File: src/rtl/fm_mpx_step_gen_if.sv
`default_nettype none
// ===========================================================================
// Module  : fm_mpx_step_gen_if
// Purpose : sample / configuration / step bundle of the MPX step generator
// Rev     : 1.0
// ===========================================================================
interface fm_mpx_step_gen_if #(
    parameter int SW    = 18,
    parameter int CW    = 10,
    parameter int STEPW = 30
) ();
    logic                    sample_en;
    logic signed [SW-1:0]    lmr;
    logic signed [SW-1:0]    lpr;
    logic signed [CW-1:0]    dds_f19;
    logic signed [CW-1:0]    dds_f38;
    logic                    mute;
    logic                    cfg_we;
    logic [1:0]              cfg_addr;
    logic [STEPW-1:0]        cfg_data;
    logic [STEPW-1:0]        step;
    logic                    step_valid;

    modport master (
        output sample_en, lmr, lpr, dds_f19, dds_f38, mute,
        output cfg_we, cfg_addr, cfg_data,
        input  step, step_valid
    );

    modport slave (
        input  sample_en, lmr, lpr, dds_f19, dds_f38, mute,
        input  cfg_we, cfg_addr, cfg_data,
        output step, step_valid
    );
endinterface
`default_nettype wire

File: src/rtl/fm_mpx_step_gen.sv
`default_nettype none
// ===========================================================================
// Module  : fm_mpx_step_gen
// Purpose : stereo MPX composer + deviation scaling into a DDS phase step;
//           define FM_MPX_SAT_EN for saturating reductions (default wraps).
// Rev     : 1.0
// ===========================================================================
module fm_mpx_step_gen #(
    parameter int          SW           = 18,
    parameter int          CW           = 10,
    parameter int          KW           = 8,
    parameter int          STEPW        = 30,
    parameter int unsigned CARRIER_INIT = 0,
    parameter int unsigned KP_INIT      = 26,
    parameter int unsigned KF_INIT      = 1
) (
    input  logic             clock,
    input  logic             reset,
    fm_mpx_step_gen_if.slave bus
);
    localparam int SUBW = SW + CW;
    localparam int PILW = SW + KW + 1;
    localparam int DEVW = SW + KW;
    localparam int SUMW = STEPW + 2;

    logic [STEPW-1:0]     carrier_sh_q, carrier_sh_d, carrier_act_q, carrier_act_d;
    logic [KW-1:0]        kp_sh_q, kp_sh_d, kp_act_q, kp_act_d;
    logic [KW-1:0]        kf_sh_q, kf_sh_d, kf_act_q, kf_act_d;
    logic                 commit_pending_q, commit_pending_d;
    logic                 commit;
    logic [STEPW-1:0]     carrier_use;
    logic [KW-1:0]        kp_use, kf_use;

    logic                 v1_q, v1_d, v2_q, v2_d, v3_q, v3_d, step_valid_q, step_valid_d;
    logic signed [SW:0]   sub_q, sub_d, pil_q, pil_d;
    logic signed [SW-1:0] lpr_q, lpr_d, mpx_q, mpx_d;
    logic                 mute_q, mute_d;
    logic [KW-1:0]        kf1_q, kf1_d, kf2_q, kf2_d;
    logic [STEPW-1:0]     car1_q, car1_d, car2_q, car2_d, car3_q, car3_d;
    logic signed [DEVW-1:0] dev_q, dev_d;
    logic [STEPW-1:0]     step_q, step_d;

    logic signed [SW-1:0]   f19_sh;
    logic signed [SUBW-1:0] sub_prod;
    logic signed [PILW-1:0] pil_prod;
    logic signed [SW+1:0]   mpx_sum;
    logic signed [SW-1:0]   mpx_red;
    logic signed [DEVW-1:0] dev_prod;
    logic signed [SUMW-1:0] step_sum;
    logic [STEPW-1:0]       step_red;

`ifdef FM_MPX_SAT_EN
    localparam logic signed [SW+1:0] MPX_MAX = (SW+2)'(2**(SW-1) - 1);
    localparam logic signed [SW+1:0] MPX_MIN = (SW+2)'(-(2**(SW-1)));
`endif

    // The committing sample itself already sees the shadow values, so an
    // in-flight write on the same cycle cannot leak into this commit.
    assign commit      = bus.sample_en & commit_pending_q;
    assign carrier_use = commit ? carrier_sh_q : carrier_act_q;
    assign kp_use      = commit ? kp_sh_q      : kp_act_q;
    assign kf_use      = commit ? kf_sh_q      : kf_act_q;

    always_comb begin
        carrier_sh_d     = carrier_sh_q;
        kp_sh_d          = kp_sh_q;
        kf_sh_d          = kf_sh_q;
        carrier_act_d    = carrier_use;
        kp_act_d         = kp_use;
        kf_act_d         = kf_use;
        commit_pending_d = commit_pending_q & ~bus.sample_en;
        if (bus.cfg_we) begin
            case (bus.cfg_addr)
                2'd0:    carrier_sh_d     = bus.cfg_data;
                2'd1:    kp_sh_d          = bus.cfg_data[KW-1:0];
                2'd2:    kf_sh_d          = bus.cfg_data[KW-1:0];
                default: commit_pending_d = 1'b1;
            endcase
        end
    end

    always_comb begin
        f19_sh   = SW'(bus.dds_f19) <<< (SW - CW);
        sub_prod = SUBW'(bus.lmr) * SUBW'(bus.dds_f38);
        pil_prod = PILW'(f19_sh) * PILW'($signed({1'b0, kp_use}));
        mpx_sum  = (SW+2)'(sub_q) + (SW+2)'(pil_q) + (SW+2)'(lpr_q);
        dev_prod = DEVW'(mpx_q) * DEVW'($signed({1'b0, kf2_q}));
        step_sum = $signed({2'b00, car3_q}) + SUMW'(dev_q);
`ifdef FM_MPX_SAT_EN
        if (mpx_sum > MPX_MAX)
            mpx_red = SW'(MPX_MAX);
        else if (mpx_sum < MPX_MIN)
            mpx_red = SW'(MPX_MIN);
        else
            mpx_red = SW'(mpx_sum);
        if (step_sum[SUMW-1])
            step_red = '0;
        else if (step_sum[STEPW])
            step_red = '1;
        else
            step_red = step_sum[STEPW-1:0];
`else
        mpx_red  = SW'(mpx_sum);
        step_red = STEPW'(step_sum);
`endif
    end

    // Each stage only advances when the sample ahead of it is valid.
    always_comb begin
        v1_d         = bus.sample_en;
        v2_d         = v1_q;
        v3_d         = v2_q;
        step_valid_d = v3_q;
        sub_d  = bus.sample_en ? (SW+1)'(sub_prod >>> (CW - 1)) : sub_q;
        pil_d  = bus.sample_en ? (SW+1)'(pil_prod >>> KW)       : pil_q;
        lpr_d  = bus.sample_en ? bus.lpr     : lpr_q;
        mute_d = bus.sample_en ? bus.mute    : mute_q;
        kf1_d  = bus.sample_en ? kf_use      : kf1_q;
        car1_d = bus.sample_en ? carrier_use : car1_q;
        mpx_d  = v1_q ? (mute_q ? '0 : mpx_red) : mpx_q;
        kf2_d  = v1_q ? kf1_q    : kf2_q;
        car2_d = v1_q ? car1_q   : car2_q;
        dev_d  = v2_q ? dev_prod : dev_q;
        car3_d = v2_q ? car2_q   : car3_q;
        step_d = v3_q ? step_red : step_q;
    end

    always_ff @(posedge clock) begin
        if (reset) begin
            carrier_sh_q     <= STEPW'(CARRIER_INIT);
            carrier_act_q    <= STEPW'(CARRIER_INIT);
            kp_sh_q          <= KW'(KP_INIT);
            kp_act_q         <= KW'(KP_INIT);
            kf_sh_q          <= KW'(KF_INIT);
            kf_act_q         <= KW'(KF_INIT);
            commit_pending_q <= 1'b0;
            v1_q             <= 1'b0;
            v2_q             <= 1'b0;
            v3_q             <= 1'b0;
            step_valid_q     <= 1'b0;
            sub_q            <= '0;
            pil_q            <= '0;
            lpr_q            <= '0;
            mute_q           <= 1'b0;
            kf1_q            <= '0;
            car1_q           <= '0;
            mpx_q            <= '0;
            kf2_q            <= '0;
            car2_q           <= '0;
            dev_q            <= '0;
            car3_q           <= '0;
            step_q           <= '0;
        end else begin
            carrier_sh_q     <= carrier_sh_d;
            carrier_act_q    <= carrier_act_d;
            kp_sh_q          <= kp_sh_d;
            kp_act_q         <= kp_act_d;
            kf_sh_q          <= kf_sh_d;
            kf_act_q         <= kf_act_d;
            commit_pending_q <= commit_pending_d;
            v1_q             <= v1_d;
            v2_q             <= v2_d;
            v3_q             <= v3_d;
            step_valid_q     <= step_valid_d;
            sub_q            <= sub_d;
            pil_q            <= pil_d;
            lpr_q            <= lpr_d;
            mute_q           <= mute_d;
            kf1_q            <= kf1_d;
            car1_q           <= car1_d;
            mpx_q            <= mpx_d;
            kf2_q            <= kf2_d;
            car2_q           <= car2_d;
            dev_q            <= dev_d;
            car3_q           <= car3_d;
            step_q           <= step_d;
        end
    end

    assign bus.step       = step_q;
    assign bus.step_valid = step_valid_q;
endmodule
`default_nettype wire

File: src/flat_wrapper.sv
// flat-port wrapper written by rule: the top's interface ports become plain ports
module fm_mpx_step_gen_flat 
#(
    parameter int          SW           = 18,
    parameter int          CW           = 10,
    parameter int          KW           = 8,
    parameter int          STEPW        = 30,
    parameter int unsigned CARRIER_INIT = 0,
    parameter int unsigned KP_INIT      = 26,
    parameter int unsigned KF_INIT      = 1
)
  (clock, reset, bus_sample_en, bus_lmr, bus_lpr, bus_dds_f19, bus_dds_f38, bus_mute, bus_cfg_we, bus_cfg_addr, bus_cfg_data, bus_step, bus_step_valid);
  fm_mpx_step_gen_if #(.SW(SW), .CW(CW), .STEPW(STEPW)) bus_i ();
  input  logic clock;
  input  logic reset;
  input wire logic [$bits(bus_i.sample_en)-1:0] bus_sample_en;
  input wire logic [$bits(bus_i.lmr)-1:0] bus_lmr;
  input wire logic [$bits(bus_i.lpr)-1:0] bus_lpr;
  input wire logic [$bits(bus_i.dds_f19)-1:0] bus_dds_f19;
  input wire logic [$bits(bus_i.dds_f38)-1:0] bus_dds_f38;
  input wire logic [$bits(bus_i.mute)-1:0] bus_mute;
  input wire logic [$bits(bus_i.cfg_we)-1:0] bus_cfg_we;
  input wire logic [$bits(bus_i.cfg_addr)-1:0] bus_cfg_addr;
  input wire logic [$bits(bus_i.cfg_data)-1:0] bus_cfg_data;
  output wire logic [$bits(bus_i.step)-1:0] bus_step;
  output wire logic [$bits(bus_i.step_valid)-1:0] bus_step_valid;
  assign bus_i.sample_en = bus_sample_en;
  assign bus_i.lmr = bus_lmr;
  assign bus_i.lpr = bus_lpr;
  assign bus_i.dds_f19 = bus_dds_f19;
  assign bus_i.dds_f38 = bus_dds_f38;
  assign bus_i.mute = bus_mute;
  assign bus_i.cfg_we = bus_cfg_we;
  assign bus_i.cfg_addr = bus_cfg_addr;
  assign bus_i.cfg_data = bus_cfg_data;
  assign bus_step = bus_i.step;
  assign bus_step_valid = bus_i.step_valid;
  fm_mpx_step_gen #(.SW(SW), .CW(CW), .KW(KW), .STEPW(STEPW), .CARRIER_INIT(CARRIER_INIT), .KP_INIT(KP_INIT), .KF_INIT(KF_INIT)) u_core (.clock(clock), .reset(reset), .bus(bus_i));
endmodule
File: config.mk
export PLATFORM = asap7
export DESIGN_NAME = fm_mpx_step_gen_flat
export DESIGN_NICKNAME = d
export VERILOG_FILES = /design/src/rtl/fm_mpx_step_gen_if.sv /design/src/rtl/fm_mpx_step_gen.sv /design/src/flat_wrapper.sv
export SDC_FILE = /design/constraint.sdc
export NUM_CORES = 2
export LEC_CHECK = 0
export BUFFER_PORTS_ARGS = -buffer_cell BUFx2_ASAP7_75t_R
export CAP_MARGIN = 20
export CORE_UTILIZATION = 28
export CORNER = TC
export CTS_BUF_LIST = BUFx2_ASAP7_75t_R BUFx4_ASAP7_75t_R BUFx8_ASAP7_75t_R
export CTS_CLUSTER_DIAMETER = 8
export DETAILED_ROUTE_END_ITERATION = 10
export PLACE_DENSITY = 0.5
export SETUP_SLACK_MARGIN = 30.0
export SYNTH_ARGS = -nofsm -noshare
export SYNTH_HDL_FRONTEND = slang
export SYNTH_SLANG_ARGS = --single-unit
File: constraint.sdc
# times in ps, capacitances in fF
create_clock -name clock -period 960 [get_ports clock]
set_input_delay 48 -clock clock [delete_from_list [all_inputs] [get_ports clock]]
set_output_delay 48 -clock clock [all_outputs]
set_load 1 [all_outputs]
======== Word level (Yosys, flattened, before mapping) ========
Cells that the tools add are included.
W data, S select, Z words.
word-level totals
  register bits after elaboration ......... 332
  bits of input ports ..................... 93
  output and inout port bits .............. 31
  logic and storage cells ................. 45
cells by class
  add/sub/neg operators ................... 3
  multiply operators ...................... 3
  eq/ne operators ......................... 2
  muxes and demuxes ....................... 6
  bitwise logic cells ..................... 3
  reduce and logical (&&, ||, !) cells .... 5
operators with widths
  operator              number
  $add A18 B18 Y18      2
  $add A30 B26 Y30      1
  $mux W30              1
  $mul A18 B10 Y27      1
  $mul A18 B9 Y26       1
  $mul A10 B9 Y18       1
  $mux W18              1
  $mux W8               2
  $reduce_and A2 Y1     3
  $reduce_or A3 Y1      1
  $and A1 B1 Y1         2
  $eq A2 B1 Y1 const B  1
  $eq A2 B2 Y1 const B  1
  $logic_not A2 Y1      1
  $mux W1               2
  $not A1 Y1            1

======== Depth between registers and ports, before layout ========
  depth in word-level cells ............... 4
  gate-level depth with buffers ........... 28
  mapped depth without buffers ............ 27

======== Least setup slack after synthesis ========
OpenSTA, ideal clock, no wires.
  path type ............................... reg2reg
  start point ............................. register u_core.commit_pending_q
  end point ............................... register u_core.pil_q[16]
  library setup time ...................... 20.0 ps
  data arrival time ....................... 869.8 ps
  required time ........................... 940.0 ps
  path slack .............................. 70.1 ps
  stages on the path, launching flop included .. 29
  cells stage by stage .................... DFFHQNx1 BUFx6f INVx5 BUFx12f AND3x1 NOR2x1 BUFx2 AND2x2 FAx1 XNOR2x2 XOR2x2 FAx1 OR3x1 INVx1 FAx1 INVx1 FAx1 INVx1 FAx1 MAJx2 MAJx2 MAJx2 MAJx2 MAJx2 MAJx2 MAJx2 MAJx2 XNOR2x2 AO21x1
between the ends
  word-level cells in the longest chain between the ends .. 3
ends and longest elaborated chain
  item                      RTL line                RTL
  start: declaration        fm_mpx_step_gen.sv:29   logic commit_pending_q, commit_pending_d;
  start signal: assignment  fm_mpx_step_gen.sv:160  commit_pending_q <= commit_pending_d;
  $and A1 B1 Y1             fm_mpx_step_gen.sv:59   assign commit = bus.sample_en & commit_pending_q;
  $mux W8                   fm_mpx_step_gen.sv:61   assign kp_use = commit ? kp_sh_q : kp_act_q;
  $mul A10 B9 Y18           fm_mpx_step_gen.sv:85   pil_prod = PILW'(f19_sh) * PILW'($signed({1'b0, kp_use}));
  end signal: assignment    fm_mpx_step_gen.sv:166  pil_q <= pil_d;
  end: declaration          fm_mpx_step_gen.sv:35   logic signed [SW:0] sub_q, sub_d, pil_q, pil_d;
Every way passes these cells.
A chain may end at the register's enable or synchronous reset.

======== Final worst setup path ========
  start point ............................. register u_core.commit_pending_q
  end point ............................... register u_core.pil_q[17]
Same word-level chain as after synthesis.

==> flow_summary.json <==
{
  "outcome": "finished, final reports clean",
  "drt-initial-drc-count": 742,
  "cp.buffers_inverters": 2,
  "reg2reg_to": "u_core.pil_q[17]",
  "die-area_um2": 1700,
  "final.setup_skew_ps": 6.60,
  "holdPathStages": 3,
  "wl_m4_um": 460,
  "synthArstFlopShare": 0,
  "rows": 145,
  "worst-path-max-fanout": 10,
  "period_share": 0.935,
  "synthDominantCellAreaShare": 0.224,
  "min_from": "bus_lpr[10]",
  "overflow": 0,
  "chipHeight_um": 41.3,
  "antenna_cells": 0,
  "yosysTopAreaCell": "DFFHQNx1",
  "hpwl_um": 6770,
  "synth_cell_types": 46,
  "crit_chain": "INVx5, NAND2x2, AOI21x1, BUFx3, XOR2x2, XOR2x2, AND2x2, FAx1, FAx1, FAx1, MAJx2, AO22x1, AND3x1, AND4x1, OR3x1",
  "route.final.wire_length_um": 8910,
  "rsz0062_at_grt": "false",
  "synth_warnings": 1,
  "relSlewSlack": 0.167,
  "layout_min_cycle_time_ps": 898,
  "wl_per_cell_um": 2.22,
  "syn_nets": 3988,
  "grt_max_degree": 171,
  "grt_pass1_wl_um": 14100,
  "synth_seq_area_share": 0.224,
  "layout.nets": 4031,
  "max_freq_mhz": 1110,
  "yosysMostFrequentCell": "INVx1",
  "synth_flop_cell": "DFFHQNx1",
  "clk_pin_slew_ps": 16,
  "cts_tree": "built",
  "vias": 27600,
  "setup_viol": 0,
  "avgSynthCellArea_um2": 0.121,
  "io_pins": 124,
  "crit_required_ps": 1040,
  "postRouteAntennaNets": 0,
  "design_area_um2": 453,
  "clk_latency_ps": 89,
  "worst_pin_slew_ps": 266,
  "peakVddDrop_v": 0.00253,
  "htreeDepth": 2,
  "reg2reg_depth": 15,
  "critPathCaptureType": "flop",
  "holdCritPathClass": "in -> reg",
  "cts_sinks": 332,
  "m2Wirelength_um": 4050,
  "reg2reg_setup_slack_ps": 62,
  "finalMaxSlewViolations": 0,
  "p_leak_nw": 385,
  "reg2reg_from": "u_core.commit_pending_q",
  "grt_pass1_vias": 25800,
  "cts_buffers": 43,
  "grt_usage": 0.0633,
  "port_buffers": 123,
  "netlist_instances": 3571,
  "max_cap_viol_count": 0,
  "netlist_area_um2": 431,
  "ys_top_cells_by_area": "DFFHQNx1 (22%), FAx1 (15%), OA211x2 (7.8%)",
  "ys_ff_latch": 332,
  "start_util": 0.281,
  "dr.pass1.iters": 6,
  "timing_hold_violations_final": 0,
  "drcViolationCount": 0,
  "cts_resized": 0,
  "cpPeakStageDelay_ps": 192,
  "synthTopCellsByCount": "INVx1 (669), DFFHQNx1 (332), FAx1 (324), NAND2x1 (306), OA211x2 (287)",
  "area_growth_syn_to_layout_pct": 4.97,
  "min_to": "u_core.lpr_q[10]",
  "wl_m3_um": 4220,
  "critPathKind": "reg -> reg",
  "core_area_um2": 1530,
  "place_area_um2": 437,
  "power_density_nw_per_um2": 5020,
  "crit_family": "adder cells",
  "slowest_stage": "FAx1",
  "cp.arrival_ps": 977,
  "cp-start-kind": "flop",
  "root_buffer": "BUFx8",
  "crit_path_frequent_cell": "FAx1",
  "drive_above_1_share": 0.395,
  "clockBufferDepth": 3,
  "tns_ps": 0,
  "vias_per_cell": 6.89,
  "place_congestion": 0.560,
  "die_w_um": 41.3
}
tightest hold or removal path: stages:
cell and delay (ps):
BUFx2 15, BUFx2 17, OA211x2 30
cell type report:
cell class / instances / area (µm²)
clock buffer: 67 / 9.99
clock inverter: 7 / 0.656
fill: 7242 / 1080
inverter: 671 / 29.5
multi-input combinational: 2347 / 289
sequential: 332 / 96.9
tap: 363 / 10.6
timing repair buffer: 219 / 16.5
power by group:
group | total (mW) | switching (mW) | internal, mW
registers | 0.524 | 0.0538 | 0.470
clock network | 0.352 | 0.155 | 0.197
logic | 1.40 | 0.689 | 0.708
total | 2.27 | 0.898 | 1.37
cells in the final DEF, fill, tap and decap left out, drive strengths merged, types with 131 or more instances in the layout:
cell type and n:
INV 678, FA 324, OA211 287, OR2 131, DFFHQN 332, NAND2 307, NOR2 206, AND2 244
BUF 286, XNOR2 188
routing by layer:
layer  vias to the layer above  GRT usage  part of all wire
M6                           0          0                 0
M5                           0     0.0102             0.019
M1                       10600          -                 -
M3                         804      0.123              0.47
M7                           -          0                 0
M4                         122     0.0116             0.052
M2                       16100      0.164              0.45
worst max path at each step:
| stage | startpoint | end | slack [ps] | cells past startpoint |
|---|---|---|---|---|
| floorplan | u_core.commit_pending_q | u_core.pil_q[16] | 70 | 28 |
| global placement | u_core.commit_pending_q | u_core.pil_q[16] | 67 | 22 |
| detailed placement | u_core.commit_pending_q | u_core.pil_q[16] | 65 | 22 |
| CTS | u_core.commit_pending_q | u_core.pil_q[16] | 64 | 22 |
| global route | u_core.commit_pending_q | u_core.pil_q[16] | 33 | 22 |
| finish | u_core.commit_pending_q | u_core.pil_q[17] | 62 | 15 |
timing repair:
| action | in CTS | in global routing |
|---|---|---|
| hold buffers | 68 | 1 |
| setup buffers | 0 | 0 |
| endpoints found under the hold margin | 62 | 1 |
registers in the layout, summed over array words and instances (netlist names), 8 cells and up:
register,count
u_core.bus.step,30
u_core.kp_act_q,8
u_core.carrier_act_q,30
u_core.car2_q,30
u_core.car3_q,30
u_core.lpr_q,18
u_core.kp_sh_q,8
u_core.mpx_q,18
u_core.dev_q,26
u_core.carrier_sh_q,30
u_core.kf_sh_q,8
u_core.kf2_q,8
u_core.car1_q,30
u_core.sub_q,18
u_core.kf1_q,8
u_core.kf_act_q,8
u_core.pil_q,18
per-stage QoR:
step | instances | total power [mW] | worst slack (ps) | utilization | hold slack, ps
6_report | 4006 | 2.27 | 62.4 | 0.295 | 8.99
3_5_place_dp | 3863 | 1.94 | 64.8 | 0.285 | 59.2
5_1_grt | 4006 | 2.38 | 33.0 | 0.295 | 0.211
3_3_place_gp | 3863 | 1.94 | 67.3 | 0.285 | 59.7
2_1_floorplan | 3571 | 1.81 | 70.1 | - | 57.6
4_1_cts | 4005 | 2.30 | 63.5 | 0.295 | 0.416
cells by family (layout without fill, tap and decap cells):
| logic type | Yosys count | count (layout) | share of synthesized area |
|---|---|---|---|
| AOI/OAI and AO/OA | 563 | 563 | 0.158 |
| xor gates and xnor gates | 276 | 276 | 0.103 |
| adders and majority gates | 435 | 435 | 0.187 |
| buffers and inverters | 892 | 964 | 0.106 |
| DFF | 332 | 332 | 0.224 |
| and+or+nand+nor | 1073 | 1073 | 0.222 |
Note: power is estimated with default switching activity, not from simulation.
